This run uses the IHP SG13G2 PDK with a modified .lib file. The gates' delay, capacitance and power values were changed, so the results differ from those of the original IHP SG13G2. The other PDK files (.lef, .gds, wire RC) are unchanged.

File: config.mk
export PLATFORM = ihp-sg13g2
export DESIGN_NAME = id_ex_cnt_pipe
export DESIGN_NICKNAME = d
export VERILOG_FILES = /design/src/rtl/id_ex_cnt_pipe.sv
export SDC_FILE = /design/constraint.sdc
export NUM_CORES = 1
export LEC_CHECK = 0
export ABC_CLOCK_PERIOD_IN_PS = 800
export BUFFER_PORTS_ARGS = -buffer_cell sg13g2_buf_2
export CAP_MARGIN = 25
export CORE_AREA = 22 22 85 88
export DETAILED_ROUTE_END_ITERATION = 8
export DIE_AREA = 0 0 107 110
export LIB_FILES = /design/modified/sg13g2_stdcell_typ_1p20V_25C.lib
export PLACE_DENSITY = 0.74
export SLEW_MARGIN = 20
export SYNTH_ARGS = -nofsm -noshare
export SYNTH_HDL_FRONTEND = slang
export SYNTH_SLANG_ARGS = --single-unit
File: constraint.sdc
create_clock -name clk -period 0.8 [get_ports clk]
set_input_delay 0.08 -clock clk [delete_from_list [all_inputs] [get_ports clk]]
set_output_delay 0.08 -clock clk [all_outputs]
set_load 0.02 [all_outputs]
File: src/rtl/id_ex_cnt_pipe.sv
// ID->EX control pipeline register with load-use stall and redirect flush.
// Ports:
//   clk, rst_n                      clock, asynchronous active-low reset
//   id_*                            decoded control bundle and source regs from ID
//   ex_taken                        EX resolved a redirect this cycle
//   ex_*                            registered control bundle presented to EX
//   stall_if_id                     hold PC and IF/ID this cycle (combinational)
//   flush_if_id                     zero IF/ID this cycle (combinational)
module id_ex_cnt_pipe #(
    parameter int unsigned LOAD_LAT     = 1,
    parameter int unsigned FLUSH_CYCLES = 1
) (
    input  logic       clk,
    input  logic       rst_n,
    input  logic       id_valid,
    input  logic [2:0] id_ex,
    input  logic [1:0] id_jump_t,
    input  logic       id_slt,
    input  logic       id_lui,
    input  logic       id_mem_read,
    input  logic       id_mem_write,
    input  logic       id_reg_write,
    input  logic [4:0] id_rd,
    input  logic [4:0] id_rs1,
    input  logic [4:0] id_rs2,
    input  logic       id_uses_rs2,
    input  logic       ex_taken,
    output logic       ex_valid,
    output logic [2:0] ex_ex,
    output logic [1:0] ex_jump_t,
    output logic       ex_slt,
    output logic       ex_lui,
    output logic       ex_mem_read,
    output logic       ex_mem_write,
    output logic       ex_reg_write,
    output logic [4:0] ex_rd,
    output logic       stall_if_id,
    output logic       flush_if_id
);

    localparam int unsigned CNT_W = 2;

    localparam logic [1:0] ST_RUN   = 2'd0;
    localparam logic [1:0] ST_STALL = 2'd1;
    localparam logic [1:0] ST_FLUSH = 2'd2;

    logic [1:0]       state_q;
    logic [1:0]       state_d;
    logic [CNT_W-1:0] cnt_q;
    logic [CNT_W-1:0] cnt_d;
    logic             hazard;
    logic             redirect;
    logic             load_id;

    // Load in EX whose destination is read by the instruction in ID.
    assign hazard = id_valid & ex_valid & ex_mem_read & (ex_rd != 5'd0) &
                    ((ex_rd == id_rs1) | (id_uses_rs2 & (ex_rd == id_rs2)));

    // A redirect only counts when EX holds a real instruction.
    assign redirect = ex_taken & ex_valid;

    // Next-state, bubble counter and IF/ID control.
    always_comb begin
        state_d     = state_q;
        cnt_d       = cnt_q;
        stall_if_id = 1'b0;
        flush_if_id = 1'b0;
        load_id     = 1'b0;
        case (state_q)
            ST_RUN: begin
                if (redirect) begin
                    flush_if_id = 1'b1;
                    if (FLUSH_CYCLES > 1) begin
                        state_d = ST_FLUSH;
                        cnt_d   = CNT_W'(FLUSH_CYCLES - 1);
                    end
                end else if (hazard) begin
                    stall_if_id = 1'b1;
                    if (LOAD_LAT > 1) begin
                        state_d = ST_STALL;
                        cnt_d   = CNT_W'(LOAD_LAT - 1);
                    end
                end else begin
                    load_id = 1'b1;
                end
            end
            ST_STALL: begin
                stall_if_id = 1'b1;
                cnt_d       = cnt_q - CNT_W'(1);
                if (cnt_q == CNT_W'(1)) begin
                    state_d = ST_RUN;
                end
            end
            ST_FLUSH: begin
                flush_if_id = 1'b1;
                cnt_d       = cnt_q - CNT_W'(1);
                if (cnt_q == CNT_W'(1)) begin
                    state_d = ST_RUN;
                end
            end
            default: begin
                state_d = ST_RUN;
                cnt_d   = '0;
            end
        endcase
    end

    // State and bubble counter registers.
    always_ff @(posedge clk or negedge rst_n) begin
        if (!rst_n) begin
            state_q <= ST_RUN;
            cnt_q   <= '0;
        end else begin
            state_q <= state_d;
            cnt_q   <= cnt_d;
        end
    end

    // EX control register: copy of ID or an all-zero bubble.
    always_ff @(posedge clk or negedge rst_n) begin
        if (!rst_n) begin
            ex_valid     <= 1'b0;
            ex_ex        <= 3'd0;
            ex_jump_t    <= 2'd0;
            ex_slt       <= 1'b0;
            ex_lui       <= 1'b0;
            ex_mem_read  <= 1'b0;
            ex_mem_write <= 1'b0;
            ex_reg_write <= 1'b0;
            ex_rd        <= 5'd0;
        end else if (load_id) begin
            ex_valid     <= id_valid;
            ex_ex        <= id_ex;
            ex_jump_t    <= id_jump_t;
            ex_slt       <= id_slt;
            ex_lui       <= id_lui;
            ex_mem_read  <= id_mem_read;
            ex_mem_write <= id_mem_write;
            ex_reg_write <= id_reg_write;
            ex_rd        <= id_rd;
        end else begin
            ex_valid     <= 1'b0;
            ex_ex        <= 3'd0;
            ex_jump_t    <= 2'd0;
            ex_slt       <= 1'b0;
            ex_lui       <= 1'b0;
            ex_mem_read  <= 1'b0;
            ex_mem_write <= 1'b0;
            ex_reg_write <= 1'b0;
            ex_rd        <= 5'd0;
        end
    end

endmodule

File: ihp-sg13g2_excerpts/config.mk
# Excerpt of ihp-sg13g2/config.mk
# The design's config.mk overrides what is set with ?=.
export DONT_USE_CELLS += \
sg13g2_lgcp_1 \
sg13g2_sighold \
sg13g2_slgcp_1 \
sg13g2_dfrbp_2
export CORE_MARGIN ?= 17.5
export PLACE_DENSITY ?= 0.65
export MIN_ROUTING_LAYER    ?= Metal2
export MAX_ROUTING_LAYER    ?= Metal5
File: ihp-sg13g2_excerpts/tech.lef
# Excerpt of ihp-sg13g2/lef/sg13g2_tech.lef
LAYER Metal2
  TYPE ROUTING ;
  DIRECTION VERTICAL ;
  PITCH 0.48 ;
  WIDTH 0.20 ;
END Metal2
LAYER Metal3
  TYPE ROUTING ;
  DIRECTION HORIZONTAL ;
  PITCH 0.42 ;
  WIDTH 0.20 ;
END Metal3
LAYER Metal4
  TYPE ROUTING ;
  DIRECTION VERTICAL ;
  PITCH 0.48 ;
  WIDTH 0.20 ;
END Metal4
LAYER Metal5
  TYPE ROUTING ;
  DIRECTION HORIZONTAL ;
  PITCH 0.42 ;
  WIDTH 0.20 ;
END Metal5
# Excerpt of ihp-sg13g2/lef/sg13g2_stdcell.lef
SITE CoreSite
  CLASS CORE ;
  SIZE 0.48 BY 3.78 ;
END CoreSite
File: ihp-sg13g2_excerpts/setRC.tcl
# Excerpt of ihp-sg13g2/setRC.tcl
# Resistance in kohm and capacitance in pF, per um of wire. Final timing uses extracted values instead.
set_layer_rc -layer Metal2 -resistance 2.53519E-03 -capacitance 1.69121E-04
set_layer_rc -layer Metal3 -resistance 1.54329E-03 -capacitance 1.82832E-04
set_layer_rc -layer Metal4 -resistance 6.31424E-04 -capacitance 1.66454E-04
set_layer_rc -layer Metal5 -resistance 6.84051E-04 -capacitance 8.57431E-05
set_wire_rc -signal -resistance 2.07259E-03 -capacitance 1.73072E-04
set_wire_rc -clock -resistance 2.48603E-03 -capacitance 1.44812E-04
File: ihp-sg13g2_excerpts/modified/cells.lib
/* Modified .lib (not the original IHP SG13G2 values) */
/* Excerpt of the modified library that the flow read. Cells: for some kinds of gate, the type with
   the most instances after synthesis of the first run. It also covers part of the worst setup path
   after synthesis of the first run. Delay tables are given for some arcs of that path, cut to the
   rows and columns near its slews and loads. Where several tables fit an arc's edges, the slowest
   sets its delay; tables that set no delay on this path are left out. Further tables are examples,
   with their first few index points only. Other cells, attributes and tables are omitted. */
/* /design/modified/sg13g2_stdcell_typ_1p20V_25C.lib (modified) */
library (sg13g2_stdcell_typ_1p20V_25C) {
  delay_model : table_lookup;
  capacitive_load_unit (1,pf);
  leakage_power_unit : "1pW";
  time_unit : "1ns";
  voltage_unit : "1V";
  input_threshold_pct_fall : 50;
  input_threshold_pct_rise : 50;
  nom_voltage : 1.2;
  output_threshold_pct_fall : 50;
  output_threshold_pct_rise : 50;
  slew_lower_threshold_pct_fall : 20;
  slew_lower_threshold_pct_rise : 20;
  slew_upper_threshold_pct_fall : 80;
  slew_upper_threshold_pct_rise : 80;
  power_lut_template (POWER_7x7ds1) {
    variable_1 : input_transition_time;
    variable_2 : total_output_net_capacitance;
  }
  lu_table_template (TIMING_DELAY_7x7ds1) {
    variable_1 : input_net_transition;
    variable_2 : total_output_net_capacitance;
  }
  power_lut_template (passive_POWER_7x1ds1) {
    variable_1 : input_transition_time;
  }
  cell (sg13g2_a22oi_1) {
    area : 10.8486;
    cell_leakage_power : 181.913;
    pin (Y) {
      direction : "output";
      function : "!((A1*A2)+(B1*B2))";
      timing () {
        related_pin : "B1";
        timing_sense : negative_unate;
        timing_type : combinational;
        when : "(A1 * !A2)";
        cell_fall (TIMING_DELAY_7x7ds1) {
          index_1 ("0.0186, 0.0966, 0.174");
          index_2 ("0.001, 0.0234");
          values ( \
            "0.0302529, 0.102043", \
            "0.0501069, 0.130727", \
            "0.0621772, 0.155044" \
          );
        }
      }
    }
    pin (A1) {
      direction : "input";
      capacitance : 0.00282429;
    }
    pin (A2) {
      direction : "input";
      capacitance : 0.00281708;
    }
    pin (B1) {
      direction : "input";
      capacitance : 0.00276446;
    }
    pin (B2) {
      direction : "input";
      capacitance : 0.002744;
    }
  }
  cell (sg13g2_and2_1) {
    area : 9.072;
    cell_leakage_power : 210.543;
    pin (X) {
      direction : "output";
      function : "(A*B)";
      timing () {
        related_pin : "A";
        timing_sense : positive_unate;
        timing_type : combinational;
        cell_rise (TIMING_DELAY_7x7ds1) {
          index_1 ("0.0186, 0.0966, 0.174");
          index_2 ("0.001, 0.0234, 0.039");
          values ( \
            "0.053701, 0.109416, 0.144816", \
            "0.0797746, 0.136278, 0.171616", \
            "0.0968849, 0.154058, 0.189579" \
          );
        }
      }
    }
    pin (A) {
      direction : "input";
      capacitance : 0.00282224;
    }
    pin (B) {
      direction : "input";
      capacitance : 0.00281509;
    }
  }
  cell (sg13g2_buf_16) {
    area : 45.36;
    cell_leakage_power : 2369.02;
    pin (X) {
      direction : "output";
      function : "A";
      timing () {
        related_pin : "A";
        timing_sense : positive_unate;
        timing_type : combinational;
        cell_rise (TIMING_DELAY_7x7ds1) {
          index_1 ("0.0186, 0.0966, 0.174");
          index_2 ("0.001, 0.3744, 0.624");
          values ( \
            "0.0302236, 0.0701687, 0.0939616", \
            "0.0505494, 0.091139, 0.114882", \
            "0.063734, 0.105412, 0.12905" \
          );
        }
      }
    }
    pin (A) {
      direction : "input";
      capacitance : 0.0168794;
    }
  }
  cell (sg13g2_dfrbpq_1) {
    area : 48.9888;
    cell_leakage_power : 1169.08;
    pin (Q) {
      direction : "output";
      function : "IQ";
      timing () {
        related_pin : "CLK";
        timing_sense : non_unate;
        timing_type : rising_edge;
        cell_fall (TIMING_DELAY_7x7ds1) {
          index_1 ("0.0186, 0.0966");
          index_2 ("0.0234, 0.039");
          values ( \
            "0.129653, 0.151113", \
            "0.153049, 0.174594" \
          );
        }
      }
    }
    pin (CLK) {
      direction : "input";
      capacitance : 0.00227114;
      internal_power () {
        rise_power (passive_POWER_7x1ds1) {
          index_1 ("0.0186, 0.0966, 0.174");
          values ( \
            "0.0102735, 0.00991427, 0.00993882" \
          );
        }
      }
    }
    pin (D) {
      direction : "input";
      capacitance : 0.00116409;
    }
    pin (RESET_B) {
      direction : "input";
      capacitance : 0.00417106;
    }
    ff (IQ,IQN) {
      clear : "RESET_B'";
      clocked_on : "CLK";
      next_state : "D";
    }
  }
  cell (sg13g2_inv_1) {
    area : 5.4432;
    cell_leakage_power : 154.988;
    pin (Y) {
      direction : "output";
      function : "!(A)";
      timing () {
        related_pin : "A";
        timing_sense : negative_unate;
        timing_type : combinational;
        cell_rise (TIMING_DELAY_7x7ds1) {
          index_1 ("0.0186, 0.0966");
          index_2 ("0.001, 0.0234, 0.039");
          values ( \
            "0.0123388, 0.0509381, 0.0768822", \
            "0.0239, 0.0764274, 0.103405" \
          );
        }
      }
    }
    pin (A) {
      direction : "input";
      capacitance : 0.00237998;
    }
  }
  cell (sg13g2_nand4_1) {
    area : 10.8864;
    cell_leakage_power : 217.941;
    pin (Y) {
      direction : "output";
      function : "!(A*B*C*D)";
      timing () {
        related_pin : "A";
        timing_sense : negative_unate;
        timing_type : combinational;
        cell_rise (TIMING_DELAY_7x7ds1) {
          index_1 ("0.0186, 0.0966, 0.174");
          index_2 ("0.001, 0.0234");
          values ( \
            "0.0163526, 0.0544514", \
            "0.0315152, 0.0803988", \
            "0.039043, 0.10109" \
          );
        }
      }
    }
    pin (A) {
      direction : "input";
      capacitance : 0.00344524;
    }
    pin (B) {
      direction : "input";
      capacitance : 0.00361241;
    }
    pin (C) {
      direction : "input";
      capacitance : 0.00363488;
    }
    pin (D) {
      direction : "input";
      capacitance : 0.00359921;
    }
  }
  cell (sg13g2_nor2_2) {
    area : 10.8864;
    cell_leakage_power : 208.985;
    pin (Y) {
      direction : "output";
      function : "!(A+B)";
      internal_power () {
        related_pin : "B";
        rise_power (POWER_7x7ds1) {
          index_1 ("0.0186, 0.0966");
          index_2 ("0.001, 0.0234");
          values ( \
            "0.00340409, 0.00405155", \
            "0.00336542, 0.00359598" \
          );
        }
      }
    }
    pin (A) {
      direction : "input";
      capacitance : 0.00678988;
    }
    pin (B) {
      direction : "input";
      capacitance : 0.00655705;
    }
  }
  cell (sg13g2_nor3_1) {
    area : 9.072;
    pin (Y) {
      direction : "output";
      function : "!(A+B+C)";
      timing () {
        related_pin : "B";
        timing_sense : negative_unate;
        timing_type : combinational;
        cell_rise (TIMING_DELAY_7x7ds1) {
          index_1 ("0.0186, 0.0966");
          index_2 ("0.001, 0.0234");
          values ( \
            "0.0577763, 0.218834", \
            "0.0781511, 0.242104" \
          );
        }
      }
    }
    pin (A) {
      direction : "input";
      capacitance : 0.00352285;
    }
    pin (B) {
      direction : "input";
      capacitance : 0.00353604;
    }
    pin (C) {
      direction : "input";
      capacitance : 0.00339155;
    }
  }
  cell (sg13g2_nor4_1) {
    area : 10.8864;
    pin (Y) {
      direction : "output";
      function : "!(A+B+C+D)";
      timing () {
        related_pin : "A";
        timing_sense : negative_unate;
        timing_type : combinational;
        cell_rise (TIMING_DELAY_7x7ds1) {
          index_1 ("0.0186, 0.0966, 0.174");
          index_2 ("0.001, 0.0234");
          values ( \
            "0.0938547, 0.309908", \
            "0.11434, 0.331025", \
            "0.12799, 0.346665" \
          );
        }
      }
    }
    pin (A) {
      direction : "input";
      capacitance : 0.0034945;
    }
    pin (B) {
      direction : "input";
      capacitance : 0.00351351;
    }
    pin (C) {
      direction : "input";
      capacitance : 0.00347763;
    }
    pin (D) {
      direction : "input";
      capacitance : 0.00331413;
    }
  }
  cell (sg13g2_o21ai_1) {
    area : 9.072;
    cell_leakage_power : 193.759;
    pin (Y) {
      direction : "output";
      function : "!((A1+A2)*B1)";
      timing () {
        related_pin : "A1";
        timing_sense : negative_unate;
        timing_type : combinational;
        cell_rise (TIMING_DELAY_7x7ds1) {
          index_1 ("0.0186, 0.0966, 0.174");
          index_2 ("0.001, 0.0234");
          values ( \
            "0.043447, 0.145358", \
            "0.0619764, 0.166421", \
            "0.0740246, 0.184447" \
          );
        }
      }
    }
    pin (A1) {
      direction : "input";
      capacitance : 0.00306811;
    }
    pin (A2) {
      direction : "input";
      capacitance : 0.00303995;
    }
    pin (B1) {
      direction : "input";
      capacitance : 0.00292076;
    }
  }
  cell (sg13g2_xor2_1) {
    area : 14.5152;
    cell_leakage_power : 371.482;
    pin (X) {
      direction : "output";
      function : "(A^B)";
      timing () {
        related_pin : "A";
        timing_sense : positive_unate;
        timing_type : combinational;
        when : "!B";
        cell_fall (TIMING_DELAY_7x7ds1) {
          index_1 ("0.0186, 0.0966");
          index_2 ("0.001, 0.0234");
          values ( \
            "0.0683724, 0.116368", \
            "0.090934, 0.139721" \
          );
        }
      }
      internal_power () {
        related_pin : "B";
        rise_power (POWER_7x7ds1) {
          index_1 ("0.0186, 0.0966");
          index_2 ("0.001, 0.0234");
          values ( \
            "0.00460136, 0.00433023", \
            "0.00415011, 0.00411417" \
          );
        }
      }
    }
    pin (A) {
      direction : "input";
      capacitance : 0.00591763;
    }
    pin (B) {
      direction : "input";
      capacitance : 0.00528968;
    }
  }
}
# results with the modified .lib
[Word-level counts from Yosys, hierarchy flattened]
Index checks and enable logic that the tools add are counted.
Widths: inputs -> output; s select.
Cells by class
  reduce and logical (&&, ||, !) cells: 4
  equal/unequal tests: 6
  multiplexer cells: 20
  bitwise operators: 8
  add/sub/neg operators: 1
Operators by type and width (count)
  $mux 1: 12
  $eq 5x5->1: 2
  $pmux 2 s2: 2
  $and 1x1->1: 6
  $mux 5: 1
  $reduce_bool 5->1: 1
  $eq 2x1->1 const B: 2
  $mux 2: 2
  $pmux 1 s2: 2
  $mux 3: 1
  $eq 2x2->1 const B: 1
  $logic_not 2->1: 1
  $ne 2x1->1 const B: 1
  $reduce_and 2->1: 1
  $reduce_or 2->1: 1
  $sub 2x1->2 const B: 1
  $not 1->1: 1
  $or 1x1->1: 1
Word-level totals
  flip-flop bits (word level): 20
  output and inout port bits: 18
  logic and storage cells: 50

[Logic depth before layout (Yosys ltp)]
Gate-level depths: netlist of the first run.
  depth after elaboration: 8
  depth in mapped cells: 7
  gate-level depth less buffers: 5

[Worst setup path after synthesis of the first run]
No wires, ideal clock.
  path kind: register to output
  start point: register ex_rd[4]
  end point: output port stall_if_id
  stages on the path, launching flop included: 5
  arrival: 0.620 ns
  slack: 0.100 ns
  cell sequence: dfrbpq_1 xor2_1 nor4_1 a22oi_1 nor3_1
Between the ends
  word-level cells in the longest chain between the ends: 7
  elaborated cells on any way between the ends: 10
RTL lines
  start: declaration: RTL line 36  | output logic [4:0] ex_rd,
  start signal: assignment: RTL line 140  | ex_rd <= id_rd;
  $eq 5x5->1: RTL line 57  | ((ex_rd == id_rs1) | (id_uses_rs2 & (ex_rd == id_rs2)));
  $and 1x1->1: RTL line 57
  $or 1x1->1: RTL line 57
  $and 1x1->1 (*): RTL line 56  | assign hazard = id_valid & ex_valid & ex_mem_read & (ex_rd != 5'd0) &
  $mux 1 (*): RTL line 77  | end else if (hazard) begin
  $mux 1 (*): RTL line 71  | if (redirect) begin
  $pmux 1 s2 (*): RTL line 69  | case (state_q)
  end: declaration: RTL line 37  | output logic stall_if_id,
Every way passes the cells marked *; elsewhere a longest branch is shown, timed or not.

[Worst setup path after layout of the first run]
Ends and elaborated chain as after synthesis.

[Cells and area after synthesis of the first run, for the excerpt's cell types]
Cells by type
  inv_1: count 17, area of all instances 92.5 µm²
  dfrbpq_1: count 16, area of all instances 783.8 µm²
  nor2_2: count 10, area of all instances 108.9 µm²
  xor2_1: count 9, area of all instances 130.6 µm²
  nor4_1: count 2, area of all instances 21.8 µm²
  nor3_1: count 2, area of all instances 18.1 µm²
  buf_16: count 1, area of all instances 45.4 µm²
  nand4_1: count 1, area of all instances 10.9 µm²
  a22oi_1: count 1, area of all instances 10.8 µm²
  and2_1: count 1, area of all instances 9.1 µm²
  o21ai_1: count 1, area of all instances 9.1 µm²
  other types (5): count 11, area of all instances 96.2 µm²
  all cells: count 72, area of all instances 1337.2 µm²

[Worst setup path after synthesis of the first run, arc by arc]
No wires, ideal clock.
Launch
  path kind: register to output
  launch clock arrival: 0.0000 ns
Arcs
  dfrbpq_1: pins CLK to Q, edges rise to fall, input transition 0.0000 ns, load capacitance 0.0352 pF, cell delay 0.1403 ns, output arrival 0.1403 ns
  xor2_1: pins A to X, edges fall to fall, input transition 0.0706 ns, load capacitance 0.0035 pF, cell delay 0.0889 ns, output arrival 0.2292 ns
  nor4_1: pins A to Y, edges fall to rise, input transition 0.0385 ns, load capacitance 0.0029 pF, cell delay 0.1173 ns, output arrival 0.3465 ns
  a22oi_1: pins B1 to Y, edges rise to fall, input transition 0.0915 ns, load capacitance 0.0065 pF, cell delay 0.0686 ns, output arrival 0.4151 ns
  nor3_1: pins B to Y, edges fall to rise, input transition 0.0540 ns, load capacitance 0.0200 pF, cell delay 0.2048 ns, output arrival 0.6198 ns
End of the path
  arrival: 0.6198 ns
  data required time: 0.7200 ns
  slack: 0.1002 ns

# results with the modified .lib
==> out/qor.yml, run 1 <==
final_core_util_pct: 44.2
ys_top_cells_by_count: "17 x inv_1, 16 x dfrbpq_1, 10 x nor2_2"
overflow: 0
switching_share_pct: 17.6
slowest_delay_ns: 0.13
cp_slowest_cell: "dfrbpq_1"
grt_max_degree: 9
fin_crit_ns: 0.743
nets: 158
start_util_pct: 33.1
wire_per_inst_um: 22.5
critical-path-top-delay-family: "simple AND/OR/NAND/NOR gates"
drive_above_1_share_pct: 50.8
postSynthCellCount: 72
fmax_mhz: 1350
postCtsSetupRepairBufs: 0
whs_ns: 0.0832
grt_first_pass_wirelength_um: 3970
reg2reg_to: "ex_mem_write$_DFF_PN0_"
min_from: "id_mem_read"
worst_pin_slew_ns: 0.147
crit_buf_inv: 1
hold_path_depth: 3
reg2reg_from: "ex_rd[4]$_DFF_PN0_"
p_leak_nw: 378
die_x_um: 107
fp.dieArea_um2: 11800
vias: 552
postSynthAreaPerCell_um2: 18.6
p_clk_share_pct: 14.9
r2r_cells: 6
cts_sinks: 16
holdPathEnd: "ex_mem_read$_DFF_PN0_"
pwr-share-comb_pct: 13.3
synth_cell_types: 16
area_delta_synth_final_pct: 33.6
clk_latency_ns: 0.08
clk_pin_slew_ns: 0.02
post_synth_main_area_contributors: "dfrbpq_1 59%, xor2_1 9.8%, nor2_2 8.1%"
netlist_area_um2: 1340
cts_tree: "built"
htree_levels: 2
rrSetupSlack_ns: 0.06
grt_setup_unrepaired: "no"
crit_path_end_kind: "output port"
drtIter0Drc: 11
drc: 0
synth_flop_cell: "dfrbpq_1"
gp_congestion: 0.528
viasPerCell: 4.38
cp-start-kind: "register"
p_per_area_nw_per_um2: 838
die_y_um: 110
p_sw_uw: 264
hold_path.class: "input pin to register"
rows: 17
ys_ff_latch: 16
first_pass_iters: 4
cts_hold_buffers: 0
clockBufferDepth: 2
io_pins: 48
grt_pass1_vias: 579
slew_headroom_pct: 94.2
cts_buffers: 5
crit_required_ns: 0.72
hold_viol: 0
ir_drop_mv: 3.18
slew_viol_final: 0
design_area_um2: 1790
track_usage_pct: 3.27
n_tap_cell: 0
seq_area_frac_synth_pct: 58.6
seqPwrFrac_pct: 71.7
multi_input_area_um2: 401
clock_skew_ns: 0.00119
fillers: 266
antenna_found_initial: 0
setup_tns_ns: 0
synth_top_area_share_pct: 58.6
crit_chain: "xor2_1 -> nor4_1 -> a22oi_1 -> nor3_1 -> buf_2"
cts_root_buf: "buf_2"
p_int_mw: 1.23
synth_largest_area_cell: "dfrbpq_1"
synth_nets: 102
port_buffers: 47
seqCellArea_um2: 784
worstPathArrival_ns: 0.66
placed_area_um2: 1740
status: "completed"
drv_cap: 0
ant_nets: 0
fin_crit_sh_pct: 92.8
antenna_cells: 0
setup_viol: 0
yosysMostFrequentCell: "inv_1"
detail_route.wirelength_um: 2830
path_max_fanout: 4
post_cts_resize_count: 0
drv_fanout: 0
worstSetupPathType: "register to output port"
core_area_um2: 4040
ys_warn_count: 1
## layer usage
metal / part of all wire (%) / routed length, um / vias up / track usage (%)
Metal5: 0 / 0 / - / 0
Metal4: 1.5 / 42 / 0 / 0
Metal3: 49 / 1380 / 8 / 5.64
Metal2: 50 / 1410 / 212 / 7.64
Metal1: - / - / 332 / -
## cell type report
| cell class | count | share of cell area, % |
|---|---|---|
| multi-input cells | 37 | 22.4 |
| flip-flops and latches | 16 | 43.9 |
| clock buffers | 5 | 2.54 |
| repair buffers | 51 | 26.0 |
| inverters | 17 | 5.18 |
## state kept, by name, indices dropped and copies added (netlist names)
name	cells
ex_rd	5
ex_lui	1
ex_reg_write	1
ex_jump_t	2
ex_mem_read	1
ex_mem_write	1
ex_ex	3
ex_valid	1
ex_slt	1
## power by group through the flow
stage	Sequential [mW]	Combinational, mW	Clock [mW]
global placement	1.08	0.197	0
finish	1.07	0.200	0.224
CTS	1.07	0.203	0.237
global route	1.08	0.218	0.262
detailed placement	1.08	0.202	0
floorplan	1.11	0.0762	0
## metrics by stage
step	worst slack [ns]	std cells	power [mW]
floorplan	0.100	72	1.19
global placement	0.0967	121	1.27
detailed placement	0.0592	121	1.28
CTS	0.0535	126	1.51
global route	0.00157	126	1.56
finish	0.0573	126	1.50
## worst register-to-register path, stage delays in order, from the launching register on
cell and delay, ns:
dfrbpq_1 0.13, xor2_1 0.09, nor4_1 0.13, a22oi_1 0.08, o21ai_1 0.13, buf_4 0.09
nor2_2 0.02
## placed cells by master, fill, tap and decap left out, types with 2 or more instances in the layout
| cell type | Yosys | final |
|---|---|---|
| nor4_1 | 2 | 2 |
| nor2_1 | 7 | 7 |
| nor3_1 | 2 | 2 |
| dfrbpq_1 | 16 | 16 |
| nor2_2 | 10 | 10 |
| xor2_1 | 9 | 9 |
| buf_1 | 0 | 2 |
| buf_2 | 0 | 53 |
| inv_1 | 17 | 17 |
## kinds of logic (layout without fill, tap and decap cells)
logic type	Yosys count	in the layout	synth area share [%]
buffers and inverters	19	73	11.4
DFF	16	16	58.6
AOI/OAI and AO/OA	2	2	1.49
xor gates and xnor gates	10	10	10.9
and+or+nand+nor	25	25	17.6
## worst max path at each step
stage	to	cells past startpoint	from
finish	stall_if_id	5	ex_rd[4]$_DFF_PN0_
global route	ex_jump_t[0]$_DFF_PN0_	6	ex_rd[2]$_DFF_PN0_
CTS	ex_mem_write$_DFF_PN0_	6	ex_rd[4]$_DFF_PN0_
detailed placement	ex_mem_write$_DFF_PN0_	6	ex_rd[4]$_DFF_PN0_
global placement	ex_jump_t[0]$_DFF_PN0_	6	ex_rd[2]$_DFF_PN0_
floorplan	stall_if_id	4	ex_rd[4]$_DFF_PN0_
(Power assumes the default switching activity.)
==> run 2: changes to the inputs <==
Settings changed: CTS_BUF_LIST set to sg13g2_buf_8 sg13g2_buf_16.
# results with the modified .lib
==> run 2 against run 1 <==
  * Core utilization grew 1.8 points
  * Cell count did not move
  * Count of clock-buffer cells in the layout did not move
  * Clock skew decreased by 0.00056 ns
  * Sequential share of layout area is 1.7 points lower
  * Power is 21% higher
  * Fmax is 0.59% higher
  * Critical endpoint is now ex_mem_write$_DFF_PN0_
==> out/qor.yml, run 2 (synthesized netlist as in run 1, its figures left out) <==
grt_max_degree: 9
drv_cap: 0
detail_route.wirelength_um: 2860
slowest_delay_ns: 0.13
place_inst: 121
final_common_cell: "buf_2"
hold_viol: 0
postCtsSetupRepairBufs: 0
wl_metal3_um: 1400
area_delta_synth_final_pct: 39.1
worstSetupPathType: "register to register"
clk_latency_ns: 0.07
largest_reg_flops: 5
cp-start-kind: "register"
fp.dieArea_um2: 11800
crit_path_end_kind: "register"
hold_path.class: "input pin to register"
fillers: 257
htree_levels: 2
core_area_um2: 4040
first_pass_iters: 4
path_max_fanout: 8
ant_nets: 0
setup_viol: 0
n_tap_cell: 0
fmax_mhz: 1350
start_util_pct: 33.1
overflow: 0
wire_per_inst_um: 22.7
worst_pin_slew_ns: 0.139
antenna_found_initial: 0
die_x_um: 107
status: "completed"
rows: 17
wl_metal2_um: 1390
cts_hold_buffers: 0
ir_drop_mv: 3.18
slew_headroom_pct: 94.4
gp_congestion: 0.528
grt_first_pass_wirelength_um: 4040
crit_chain: "xor2_1 -> nor4_1 -> a22oi_1 -> o21ai_1 -> buf_4 -> nor2_2"
grt_setup_unrepaired: "no"
grt_pass1_vias: 586
worstPathArrival_ns: 0.74
drtIter0Drc: 16
final_cell_mix: "48 x buf_2, 17 x inv_1, 16 x dfrbpq_1, 10 x nor2_2, 9 x xor2_1"
drive_above_1_share_pct: 50.8
drv_fanout: 0
die_y_um: 110
wl_metal4_um: 64
track_usage_pct: 3.44
cts_buffers: 5
regMostFlops: "ex_rd"
port_buffers: 47
clock_skew_ns: 0.000632
cts_tree: "built"
setup_tns_ns: 0
largestRegisters: "ex_rd x5, ex_ex x3, ex_jump_t x2"
cp_slowest_cell: "dfrbpq_1"
clk_pin_slew_ns: 0.01
p_leak_nw: 372
crit_required_ns: 0.80
critical-path-top-delay-family: "compound AO/OA/AOI/OAI gates"
viasPerCell: 4.48
final-instance-count-excl-fill: 126
antenna_cells: 0
drc: 0
fin_crit_sh_pct: 92.3
slew_viol_final: 0
cts_sinks: 16
clockBufferDepth: 2
crit_buf_inv: 1
nets: 158
p_per_area_nw_per_um2: 973
post_cts_resize_count: 0
fin_crit_ns: 0.738
cts_root_buf: "buf_8"
io_pins: 48
vias: 564
## run 2: metal layers
metal	vias to the layer above	global-route usage [%]	part of all wire, %
Metal3	9	5.70	49
Metal1	336	-	-
Metal4	0	0	2.2
Metal5	-	0	0
Metal2	219	8.33	49
## run 2: area by class of cell
class / instances / area, um^2 / share of cell area (%)
multi-input combinational: 37 / 401 / 21.6
inverter: 17 / 92.5 / 4.98
sequential: 16 / 784 / 42.1
timing repair buffer: 51 / 464 / 25.0
clock buffer: 5 / 118 / 6.34
## run 2: final timing paths
kind                               startpoint                     end  slack (ns)  depth (start not counted)
max                        ex_rd[4]$_DFF_PN0_  ex_mem_write$_DFF_PN0_        0.06                          6
min                               id_mem_read   ex_mem_read$_DFF_PN0_         0.1                          3
max reg2reg                ex_rd[4]$_DFF_PN0_  ex_mem_write$_DFF_PN0_        0.06                          6
min reg2reg                ex_valid$_DFF_PN0_      ex_rd[4]$_DFF_PN0_        0.26                          3
max in group asynchronous               rst_n  ex_reg_write$_DFF_PN0_        0.56                          2
min in group asynchronous               rst_n      ex_rd[4]$_DFF_PN0_        0.12                          1
## run 2: per-stage QoR
step                utilization (%)  setup WS, ns  total power [mW]  hold slack [ns]  cell area, um^2
finish                         46.0        0.0617              1.81           0.0983             1860
floorplan                         -         0.100              1.19            0.134             1340
global placement               43.1        0.0967              1.27            0.168             1740
detailed placement             43.1        0.0592              1.28            0.168             1740
global route                   46.0       0.00246              1.89           0.0970             1860
CTS                            46.0        0.0536              1.83           0.0961             1860
## run 2: power by group
part / switching (mW) / internal (mW)
Sequential: 0.0212 / 1.05
Combinational: 0.115 / 0.0845
Clock: 0.176 / 0.358
Total: 0.313 / 1.50
## run 2: worst register-to-register path, delay by kind of cell, from the launching register on
kind,cells,stage delay (ns)
simple gates,2,0.15
xor+xnor,1,0.09
compound gates,2,0.21
flops,1,0.13
buf+inv,1,0.09
==> run 3: changes to the inputs <==
Settings changed: RECOVER_POWER set to 100.
# results with the modified .lib
==> run 3 against run 2 <==
  * Critical path type unchanged
  * Power down 0.51%
  * Flip-flop and latch count unchanged
  * Setup slack better by 0.00092 ns
  * Count of clock-buffer cells in the layout unchanged
  * Via count up 0.53%
==> out/qor.yml, run 3 (synthesized netlist as in run 1, its figures left out) <==
die_y_um: 110
drc: 0
largest_reg_flops: 5
start_util_pct: 33.1
fin_crit_sh_pct: 92.2
ir_drop_mv: 5.41
fin_crit_ns: 0.737
p_clk_share_pct: 29.9
clock_skew_ns: 0.000698
detail_route.wirelength_um: 2840
cts_root_buf: "buf_8"
regMostFlops: "ex_rd"
path_max_fanout: 8
wl_metal4_um: 26
antenna_cells: 0
clockBufferDepth: 2
multi_input_area_um2: 394
ant_nets: 0
setup_viol: 0
p_leak_nw: 373
cts_buffers: 5
viasPerCell: 4.50
first_pass_iters: 4
final_common_cell: "buf_2"
p_per_area_nw_per_um2: 990
slew_viol_final: 0
antenna_found_initial: 0
p_int_mw: 1.49
final_cell_mix: "29 x buf_2, 21 x buf_1, 17 x inv_1, 16 x dfrbpq_1"
slowest_delay_ns: 0.13
cts_hold_buffers: 0
crit_required_ns: 0.80
pwr-share-comb_pct: 10.4
drv_cap: 0
seqCellArea_um2: 784
grt_pass1_vias: 586
fmax_mhz: 1360
grt_first_pass_wirelength_um: 4040
postCtsSetupRepairBufs: 0
hold_path.class: "input pin to register"
cts_sinks: 16
fillers: 266
grt_max_degree: 9
fp.dieArea_um2: 11800
worstPathArrival_ns: 0.74
track_usage_pct: 3.44
wl_metal3_um: 1400
cp-start-kind: "register"
seqPwrFrac_pct: 59.7
setup_tns_ns: 0
hold_viol: 0
worstSetupPathType: "register to register"
area_delta_synth_final_pct: 36.0
switching_share_pct: 17.4
drive_above_1_share_pct: 34.1
clk_pin_slew_ns: 0.01
slew_headroom_pct: 94.5
post_cts_resize_count: 0
cp_slowest_cell: "nor4_1"
worst_pin_slew_ns: 0.137
crit_path_end_kind: "register"
grt_setup_unrepaired: "no"
p_sw_uw: 313
gp_congestion: 0.528
clk_latency_ns: 0.07
critical-path-top-delay-family: "compound AO/OA/AOI/OAI gates"
port_buffers: 47
vias: 567
overflow: 0
wl_metal2_um: 1410
drv_fanout: 0
io_pins: 48
die_x_um: 107
htree_levels: 2
nets: 158
status: "completed"
n_tap_cell: 0
core_area_um2: 4040
largestRegisters: "ex_rd x5, ex_ex x3, ex_jump_t x2"
crit_chain: "xor2_1 -> nor4_1 -> a22oi_1 -> o21ai_1 -> buf_4 -> nor2_1"
drtIter0Drc: 17
cts_tree: "built"
crit_buf_inv: 1
wire_per_inst_um: 22.5
whs_ns: 0.0979
rows: 17
## run 3: cell types whose count changed in the layout (fill, tap and decap cells not counted)
cell and change:
buf_1 +19, buf_2 -19, nor2_1 +2, nor2_2 -2
## run 3: final timing paths
| check | from | endpoint | slack (ns) | depth (start not counted) |
|---|---|---|---|---|
| setup / recovery | ex_rd[4]$_DFF_PN0_ | ex_rd[2]$_DFF_PN0_ | 0.06 | 6 |
| hold / removal | id_mem_read | ex_mem_read$_DFF_PN0_ | 0.1 | 3 |
| setup reg to reg | ex_rd[4]$_DFF_PN0_ | ex_rd[2]$_DFF_PN0_ | 0.06 | 6 |
| hold reg to reg | ex_valid$_DFF_PN0_ | ex_rd[4]$_DFF_PN0_ | 0.26 | 3 |
| max in group asynchronous | rst_n | ex_reg_write$_DFF_PN0_ | 0.55 | 2 |
| min in group asynchronous | rst_n | ex_rd[4]$_DFF_PN0_ | 0.14 | 1 |
## run 3: worst min-delay path, cell delays in order
cell	delay, ns
buf_2	0.03
inv_1	0.02
nor2_1	0.02
## run 3: cell type report
| type | instances | area share, % |
|---|---|---|
| Clock buffer | 5 | 6.49 |
| Sequential cell | 16 | 43.1 |
| Multi-Input combinational cell | 37 | 21.7 |
| Inverter | 17 | 5.09 |
| Timing Repair Buffer | 51 | 23.7 |
## run 3: stage by stage
step | setup WS (ns) | utilization (%) | cell area [um^2] | total power [mW] | std cells
floorplan | 0.100 | - | 1340 | 1.19 | 72
global placement | 0.0967 | 43.1 | 1740 | 1.27 | 121
detailed placement | 0.0592 | 43.1 | 1740 | 1.28 | 121
CTS | 0.0536 | 46.0 | 1860 | 1.83 | 126
global route | 0.00453 | 45.0 | 1820 | 1.87 | 126
finish | 0.0626 | 45.0 | 1820 | 1.80 | 126
## run 3: power by group through the flow
stage                     Combinational, mW  Clock [mW]  Sequential (mW)
after global routing                  0.207       0.587             1.08
after global placement                0.197           0             1.08
after floorplan                      0.0762           0             1.11
final                                 0.188       0.538             1.07
after detailed placement              0.202           0             1.08
after CTS                             0.203       0.551             1.08
## run 3: layer usage
metal / GRT usage [%] / share of wire [%] / vias to the layer above
Metal3: 5.70 / 49 / 4
Metal5: 0 / 0 / -
Metal4: 0 / 0.92 / 0
Metal1: - / - / 336
Metal2: 8.33 / 50 / 227
